<file path="src/rtl/cxu_rsp_buffer.sv">
// cxu_rsp_buffer: in-order response FIFO placed between a combinational CXU
// and the CPU's CXU response port. in_ready drives the CXU's rsp_ready, so a
// full buffer stalls the CXU and, through cmd_ready, the CPU.
// Optional same-cycle pass-through when empty: define CXU_RSP_BUFFER_BYPASS_EN.
module cxu_rsp_buffer #(
  parameter int DEPTH  = 4,
  parameter int DATA_W = 32,
  localparam int ADDR_W = $clog2(DEPTH)
) (
  input  logic              clk,
  input  logic              reset,
  input  logic              clear,
  input  logic              in_valid,
  output logic              in_ready,
  input  logic [DATA_W-1:0] in_payload_outputs_0,
  output logic              out_valid,
  input  logic              out_ready,
  output logic [DATA_W-1:0] out_payload_outputs_0,
  output logic [ADDR_W:0]   count,
  output logic              full,
  output logic              empty
);

  localparam logic [ADDR_W:0]   CNT_ONE   = (ADDR_W+1)'(1);
  localparam logic [ADDR_W:0]   DEPTH_CNT = (ADDR_W+1)'(DEPTH);
  localparam logic [ADDR_W-1:0] PTR_ONE   = ADDR_W'(1);

  logic [DATA_W-1:0] mem_reg [DEPTH];
  logic [ADDR_W-1:0] wr_ptr_reg;
  logic [ADDR_W-1:0] rd_ptr_reg;
  logic [ADDR_W:0]   count_reg;

  logic [ADDR_W-1:0] wr_ptr_next;
  logic [ADDR_W-1:0] rd_ptr_next;
  logic [ADDR_W:0]   count_next;

  logic              full_int;
  logic              stored_valid;
  logic              bypass;
  logic              push;
  logic              pop;
  logic [DEPTH-1:0]  wr_en;

  assign full_int     = (count_reg == DEPTH_CNT);
  // Reset masks everything so the CXU and CPU see an idle, empty buffer.
  assign stored_valid = !reset && (count_reg != '0);

`ifdef CXU_RSP_BUFFER_BYPASS_EN
  // Empty buffer with a ready consumer: hand the word straight through.
  assign bypass = !reset && !clear && (count_reg == '0) && in_valid && out_ready;
`else
  assign bypass = 1'b0;
`endif

  assign in_ready  = !reset && !full_int;
  // A bypassed word is consumed in flight: no array write, no state change.
  assign push      = in_valid && in_ready && !bypass;
  assign pop       = stored_valid && out_ready;

  assign out_valid = stored_valid || bypass;
  assign count     = reset ? '0 : count_reg;
  assign full      = !reset && full_int;
  assign empty     = reset || (count_reg == '0);

  // Output word: head of the queue, the bypassed input, or zero when idle.
  always_comb begin
    out_payload_outputs_0 = '0;
    if (stored_valid)
      out_payload_outputs_0 = mem_reg[rd_ptr_reg];
    else if (bypass)
      out_payload_outputs_0 = in_payload_outputs_0;
  end

  // One write-enable per entry, decoded from the write pointer.
  genvar gi;
  generate
    for (gi = 0; gi < DEPTH; gi++) begin : g_wr_en
      assign wr_en[gi] = push && !clear && (wr_ptr_reg == ADDR_W'(gi));
    end
  endgenerate

  // Pointer and occupancy next-state; pointers wrap naturally (DEPTH is 2^n).
  always_comb begin
    wr_ptr_next = wr_ptr_reg;
    rd_ptr_next = rd_ptr_reg;
    count_next  = count_reg;
    if (clear) begin
      wr_ptr_next = '0;
      rd_ptr_next = '0;
      count_next  = '0;
    end else begin
      if (push)
        wr_ptr_next = wr_ptr_reg + PTR_ONE;
      if (pop)
        rd_ptr_next = rd_ptr_reg + PTR_ONE;
      case ({push, pop})
        2'b10:   count_next = count_reg + CNT_ONE;
        2'b01:   count_next = count_reg - CNT_ONE;
        default: count_next = count_reg;
      endcase
    end
  end

  // Control state; reset overrides clear and any handshake.
  always_ff @(posedge clk) begin
    if (reset) begin
      wr_ptr_reg <= '0;
      rd_ptr_reg <= '0;
      count_reg  <= '0;
    end else begin
      wr_ptr_reg <= wr_ptr_next;
      rd_ptr_reg <= rd_ptr_next;
      count_reg  <= count_next;
    end
  end

  // Payload storage; contents are intentionally not reset.
  always_ff @(posedge clk) begin
    for (int i = 0; i < DEPTH; i++) begin
      if (wr_en[i] && !reset)
        mem_reg[i] <= in_payload_outputs_0;
    end
  end

endmodule

</file>
<file path="config.mk">
export PLATFORM = asap7
export DESIGN_NAME = cxu_rsp_buffer
export DESIGN_NICKNAME = d
export VERILOG_FILES = /design/src/rtl/cxu_rsp_buffer.sv
export SDC_FILE = /design/constraint.sdc
export NUM_CORES = 1
export LEC_CHECK = 0
export BUFFER_PORTS_ARGS = -buffer_cell BUFx2_ASAP7_75t_R
export CELL_PAD_IN_SITES_DETAIL_PLACEMENT = 0
export CELL_PAD_IN_SITES_GLOBAL_PLACEMENT = 2
export CORE_ASPECT_RATIO = 0.9
export CORE_MARGIN = 1
export CORE_UTILIZATION = 39
export CORNER = BC
export DETAILED_ROUTE_END_ITERATION = 8
export GPL_TIMING_DRIVEN = 0
export PLACE_DENSITY_LB_ADDON = 0.15
export SLEW_MARGIN = 20
export SYNTH_ARGS = -nofsm -noshare
export SYNTH_HDL_FRONTEND = slang
export SYNTH_SLANG_ARGS = --single-unit
</file>
<file path="constraint.sdc">
# times in ps, capacitances in fF
create_clock -name clk -period 286 [get_ports clk]
set_input_delay 85.8 -clock clk [delete_from_list [all_inputs] [get_ports clk]]
set_output_delay 85.8 -clock clk [all_outputs]
set_load 2 [all_outputs]
</file>
---- Yosys cells after proc, flatten, opt, wreduce, memory -nomap -nowiden ----
Memory sizes are Yosys's and may differ from the RTL's. A register that Yosys moved wholly into a read port is not among the register bits.
Index checks and enable logic that the tools add are counted.
word-level totals
  bits in registers ....................... 7
  bits in writable memories ............... 128
  input port bits ......................... 37
  logic and storage cells ................. 62
  memories ................................ 1
cells by class
  $add $sub $neg .......................... 4
  equal/unequal tests ..................... 6
  muxes and demuxes ....................... 22
  reductions and logical operators ........ 26
memories
  name     words  width  read ports  clocked after Yosys merged registers in  write ports  RTL line  source
  mem_reg  4      32     1           1                                        1            28        logic [DATA_W-1:0] mem_reg [DEPTH];
operators by type and width
  kind                                                 number
  two-way mux 32 bit                                   4
  OR reduction 32 bit                                  3
  logical AND 1 bit                                    14
  two-way mux 1 bit                                    11
  two-way mux 2 bit                                    5
  equality test 2 bit, second input constant           3
  case mux 3 bit (2 select lines)                      1
  adder 2 x 1 -> 2 bit, second input constant          2
  equality test 2 x 1 -> 1 bit, second input constant  2
  adder 3 x 1 -> 3 bit, second input constant          1
  equality test 3 bit, second input constant           1
  logical NOT 1 bit                                    3
  logical NOT 3 bit                                    1
  two-way mux 3 bit                                    1
  nonzero test 3 bit                                   1
  subtractor 3 x 1 -> 3 bit, second input constant     1
  logical NOT 2 bit                                    1
  nonzero test 2 bit                                   1
  OR reduction 2 bit                                   1
  logical OR 1 bit                                     1

---- Depth between registers and ports, before layout ----
Gate-level depths: netlist of run 1.
  word-level depth ........................ 13
  gate-level depth with buffers ........... 7

---- Least setup slack after synthesis of run 1 ----
No wires, ideal clock.
  path type ............................... in2out
  start point ............................. input reset
  end point ............................... output out_payload_outputs_0[22]
  arrival ................................. 189.2 ps
  required time ........................... 200.2 ps
  setup slack ............................. 11.0 ps
  stages on the path ...................... 5
  cell sequence ........................... BUFx4f > AO31x2 > INVx1 > BUFx2 > OA21x2
between the ends
  cells in the longest elaborated chain, start to end .. 3
RTL lines
  element             RTL line  source
  from (decl)         11        input logic reset,
  logical NOT 1 bit   46        assign stored_valid = !reset && (count_reg != '0);
  logical AND 1 bit   46
  via out_valid       16        output logic out_valid,
  two-way mux 32 bit  68        if (stored_valid)
  to (decl)           18        output logic [DATA_W-1:0] out_payload_outputs_0,
The timed path passes the listed nets, and every way through them passes these cells.

==> metrics, run 1 <==
failing checks=negative setup slack; starting density of the core=39.7%; Critical Path Fanout Max=10; max reg flops=128; share of layout cells above drive strength 1=45.3%; Final Hold Fails=0; P per Cell Area=19200 nW/µm²; DP Area=107 µm²; global-route wire length before repair=3910 µm; sequential cell area=40.0 µm²; Initial DRC Count=133; hold path depth=2; Die Width=18.7 µm; cell depth of the worst flop-to-flop path=7; Worst-Skew Late Latency=63 ps; Nets=914; Bufs on Longest Clock Path=2; Worst EP required=200 ps; Hold Path Class=in -> reg; Fmax=3290 MHz; post-synthesis sequential area ratio=40.6%; fill cell count=1280; Synth Cell Area=98.4 µm²; post-route cell area=115 µm²; crit share post-route=106%; Sink Count=137; max cap viols=0; Core Region=248 µm²; Slew @ Worst Pin=55.8 ps; clock root cell=BUFx4; Tot GR Track Use=10.0%; vias=7738; die span in y=17.1 µm; Critical Path Sink Type=output pin; # H-tree levels=4; Area Growth Syn to Fin=16.7%; die area=320 µm²; synthesized flop and latch total=137; post-synth cell types=27; Worst Setup Path Type=reg -> out; area leader, netlist=DFFHQNx1; CTS clk-pin slew, worst paths=14 ps; largest net degree at the start of global routing=17; total wire length=2600 µm; drt pass-1 iters=3; worst clock skew=5.24 ps; Final Worst Setup Slack=-18.0 ps; Yosys warning total=1; CTS Buf Count=17; # rows=55; fraction of registers with async set/reset=0%; input/output buffers=74; max-slew violations=0; vias in the first global route=7135; max_slew headroom=82.6%; Final setup viols=32; Main synth FF type=DFFHQNx1; residual DRC count=0; vias per cell=7.74; RD Place Congestion=0.575; most frequent cells in the layout=DFFHQNx1, OA21x2, BUFx2, INVx1, OR4x1; top-area cell type share of the netlist area=40.6%; I/O Pins=76; top cells by area, synth=DFFHQNx1, OA21x2, OR4x1; hpwl dp=1770 µm; most common cell after layout, fill and taps aside=DFFHQNx1; CTS tree=built; n_diodes=0; hold buffer count at CTS=0; Routed Antenna Nets=0; Worst Path Arrival=218 ps; area of the multi-input gates=47.5 µm²; drt wl/cell=2.60 µm; Syn Nets=820; hold path startpoint=in_payload_outputs_0[25]; Setup crit start kind=flip-flop; final core utilization=46.4%; Synth Instances=783; syn avg cell area=0.126 µm²; Reg-to-Reg Start=count_reg[0]$_SDFFE_PP0P_; status=complete, but fails checks; grt ovf=0; dpl cells=967; Layout Cells excl Fill=1000; Final min period=304 ps; RSZ-0062 raised after global routing=yes; worst ir drop on vdd=0.0102 V; total leakage power=79.4 nW
## synthesized netlist by cell type, drive strengths merged (2+ instances only)
library cell	number
DFFHQN	137
OA21	132
INV	106
OR4	97
BUF	77
NAND2	67
OA211	66
AO21	35
AOI21	33
AND2	8
NOR2	6
AND3	5
AND4	3
OR3	3
XNOR2	2
## path summary, 6_finish.rpt
path	slack (ps)	to
worst max-delay path	-18	out_payload_outputs_0[25]
worst min-delay path	40	mem_reg[0][25]$_DFFE_PP_
worst max register to register	84	mem_reg[1][23]$_DFFE_PP_
worst min register to register	47	mem_reg[3][7]$_DFFE_PP_
## per-stage QoR
| stage | worst slack [ps] | total power [mW] | setup TNS (ps) | hold WS [ps] |
|---|---|---|---|---|
| after floorplan | 11.0 | 1.22 | 0 | 45.1 |
| after global routing | -27.8 | 2.25 | -810 | 36.9 |
| final | -18.0 | 2.21 | -512 | 40.0 |
| after detailed placement | -18.9 | 1.27 | -487 | 45.8 |
| after CTS | -19.9 | 2.21 | -577 | 38.2 |
| after global placement | -17.0 | 1.27 | -443 | 45.9 |
## critical path, cell delays in order, from the launching register on
cell      delay (ps)
DFFHQNx1          43
BUFx6f            20
BUFx6f            20
NAND2x1            7
OA211x2           26
OA21x2            17
BUFx2             15
## where the power goes
group	internal, mW	switching (mW)
combinational	0.183	0.138
clock	0.619	0.335
sequential	0.867	0.0659
## layer usage
layer	track usage, %	up-vias	routed length (µm)
M3	20.3	412	1250
M7	0	-	0
M1	-	2912	-
M5	1.98	0	54
M4	2.52	63	184
M6	0	0	0
M2	23.9	4351	1110
## cells by family (layout without fill, tap and decap cells)
family | Yosys count | count (layout) | synth area share, %
compound gates | 270 | 270 | 29.3
simple gates | 190 | 190 | 18.5
buf+inv | 183 | 290 | 11.2
flops | 137 | 137 | 40.6
xor+xnor | 3 | 3 | 0.489
## timing repair
action                                  in CTS  in global routing
hold endpoints to repair                     0                  0
setup buffers                                0                  1
resized for setup                           40                  2
endpoints found under the setup margin      33                 33
## area by class of cell
cell class,count,area share [%]
well taps,110,2.79
clock buffers,26,5.27
clock inverters,6,0.723
inverters,106,4.09
repair buffers,75,4.77
multi-input cells,463,41.3
flip-flops and latches,137,34.8
plain buffers,77,6.23
Power figures use the tool's default switching activity.
==> inputs of run 2 (changes only) <==
Settings changed: ABC_AREA set to 1.
==> run 2 against run 1 <==
Against the previous run:
- the run still ends with negative setup slack unresolved
- non-clock buffer count fell by 12
- final cell count is 0.90% lower
- final area decreased by 1.1%
- highest routed layer unchanged
- via count decreased by 14%
- critical endpoint is now out_payload_outputs_0[3]
- critical path type unchanged
- count of clock-buffer cells in the layout shrank 1
==> metrics, run 2 <==
# rows=54 (-1.8%); hold buffer count at CTS=0 (unchanged); Synth Instances=761 (-2.8%); Fmax=3310 MHz (+0.76%); top cells by area, synth=DFFHQNx1, NAND2x1, AO21x1; Layout Cells excl Fill=991 (-0.90%); grt ovf=0 (unchanged); top-count cell post-synth=DFFHQNx1; share of layout cells above drive strength 1=29.0% (-16 points); vias per cell=6.73 (-13%); Slew @ Worst Pin=66.6 ps (+10.8 ps); Critical Path Fanout Max=5 (-5); Hold Path Class=in -> reg; Initial DRC Count=97 (-27%); Yosys warning total=1 (unchanged); Area Growth Syn to Fin=19.7%; CTS Buf Count=17 (unchanged); Synth Cell Area=94.9 µm² (-3.6%); post-synthesis sequential area ratio=42.1% (+1.5 points); dpl cells=943 (-2.5%); hpwl dp=1420 µm (-20%); max_slew headroom=79.2% (-3.4 points); most frequent cells after synthesis=DFFHQNx1, NAND2x1, AO21x1; clock root cell=BUFx4; global-route wire length before repair=3360 µm (-14%); Bufs on Longest Clock Path=2 (unchanged); Final min period=302 ps (-2.29 ps); Final Worst Setup Slack=-15.7 ps (+2.29 ps); residual DRC count=0 (unchanged); max-slew violations=0 (unchanged); Syn Nets=798 (-2.7%); I/O Pins=76 (unchanged); top-area cell type share of the netlist area=42.1% (+1.5 points); Core Region=239 µm² (-3.4%); final core utilization=47.5% (+1.1 points); most common cell after layout, fill and taps aside=DFFHQNx1; Int Power=1.61 mW (-3.8%); Routed Antenna Nets=0 (unchanged); synthesized flop and latch total=137 (unchanged); largest net degree at the start of global routing=17 (unchanged); post-route cell area=114 µm² (-1.1%); failing checks=negative setup slack; max cap viols=0 (unchanged); input/output buffers=74 (unchanged); # H-tree levels=4 (unchanged); Sink Count=137 (unchanged); post-layout power=2.14 mW (-3.2%); most frequent cells in the layout=DFFHQNx1, NAND2x1, AO21x1, INVx1, OA21x2; worst ir drop on vdd=0.00866 V (-15%); Nets=907 (-0.77%); Main synth FF type=DFFHQNx1; switching share of power=24.8% (+0.41 points); n_diodes=0 (unchanged); drt pass-1 iters=4 (+1); P per Cell Area=18800 nW/µm² (-2.1%); CTS tree=built; fraction of registers with async set/reset=0% (unchanged); die area=310 µm² (-3.2%); hold slack=40.1 ps (+0.0668 ps); Worst Setup Path Type=reg -> out; sequential power share=42.0% (-0.2 points); area leader, netlist=DFFHQNx1; Worst EP required=200 ps (about the same); RD Place Congestion=0.542 (-5.8%); pre-CTS setup slack=-22.1 ps (-3.20 ps); Worst-Skew Late Latency=62 ps (about the same); worst clock skew=3.82 ps (-1.42 ps); Setup crit start kind=flip-flop; Worst Path Arrival=216 ps (-2 ps); crit share post-route=105% (-0.80 points); DP Area=104 µm² (-3.0%); drt wl/cell=2.22 µm (-15%); starting density of the core=39.7% (-0.061 points); Tot GR Track Use=8.67% (-1.3 points); total wire length=2200 µm (-16%); Final setup viols=33 (+3.1%); CTS clk-pin slew, worst paths=14 ps (about the same); total leakage power=78.8 nW (-0.75%); post-synth cell types=22 (-19%); Comb power frac=15.0% (+0.4 points); vias in the first global route=6425 (-10%); Final Hold Fails=0 (unchanged); syn avg cell area=0.125 µm² (-0.77%); die span in y=16.8 µm (-1.6%); max reg flops=128 (unchanged); Setup TNS=-432 ps (+79.2 ps); vias=6669 (-14%); clock share of power=43.0% (-0.2 points); Sw Pwr=531 µW (-1.6%); Die Width=18.4 µm (-1.6%); Critical Path Sink Type=output pin; RSZ-0062 raised after global routing=yes; status=complete, but fails checks
==> run 2: changes by cell type after synthesis, moves of 3 or more <==
cell / previous run / this run
AND2x2: 8 / 1
AO21x1: 35 / 128
BUFx2: 64 / 19
BUFx3: 3 / 18
BUFx6f: 8 / 12
INVx1: 105 / 111
NAND2x1: 66 / 135
NOR2x1: 6 / 13
OA211x2: 66 / 0
OA21x2: 132 / 68
OAI21x1: 1 / 67
OR3x1: 3 / 0
OR4x1: 97 / 2
==> run 2: path summary, 6_finish.rpt <==
path	endpoint	start	cells after the start	slack, ps
hold / removal	mem_reg[2][5]$_DFFE_PP_	in_payload_outputs_0[5]	2	40
hold reg to reg	mem_reg[2][25]$_DFFE_PP_	mem_reg[2][25]$_DFFE_PP_	2	45
setup / recovery	out_payload_outputs_0[3]	count_reg[1]$_SDFFE_PP0P_	8	-16
setup reg to reg	mem_reg[1][27]$_DFFE_PP_	count_reg[2]$_SDFFE_PP0P_	7	51
==> run 2: area by class of cell <==
cell class | count | area (µm²)
fill | 1297 | 126
multi-input combinational | 462 | 45.3
sequential | 137 | 40.0
timing repair buffer | 91 | 8.16
clock buffer | 25 | 5.73
buffer | 49 | 5.48
inverter | 112 | 5.03
tap | 108 | 3.15
clock inverter | 7 | 0.714
==> run 2: cell families (layout without fill, tap and decap cells) <==
logic type,Yosys count,count (layout),share of synthesized area [%]
AO/OA/AOI/OAI,299,299,31.8
XOR/XNOR,2,2,0.338
buffers and inverters,162,284,10.3
flip-flops,137,137,42.1
AND/OR/NAND/NOR,161,161,15.5
==> run 2: worst max-delay path: stages, from the launching register on <==
cell      delay (ps)
DFFHQNx2          44
AOI21x1           17
INVx2             11
NAND2x2           14
INVx5              9
BUFx6f            16
BUFx12f           14
AOI21x1           10
BUFx3             15
==> run 2: power by group through the flow <==
stage | Sequential [mW] | Clock, mW | Combinational [mW]
5_1_grt | 0.902 | 0.947 | 0.336
3_5_place_dp | 0.920 | 0 | 0.308
6_report | 0.898 | 0.919 | 0.320
4_1_cts | 0.898 | 0.924 | 0.321
3_3_place_gp | 0.920 | 0 | 0.305
2_1_floorplan | 0.916 | 0 | 0.268
==> run 2: timing repair <==
action                                  4_1_cts  5_1_grt
gates cloned                                  3        1
resized for setup                            71        3
setup buffers                                10        3
hold endpoints to repair                      0        0
endpoints found under the setup margin       33       33
pin swaps                                     2        5
==> run 2: metal layers <==
| metal | track usage [%] | vias up | wire length, µm |
|---|---|---|---|
| M7 | 0 | - | 0 |
| M6 | 0 | 0 | 0 |
| M5 | 2.11 | 0 | 53 |
| M4 | 2.14 | 57 | 128 |
| M3 | 16.9 | 281 | 1030 |
| M2 | 21.1 | 3671 | 987 |
| M1 | - | 2660 | - |
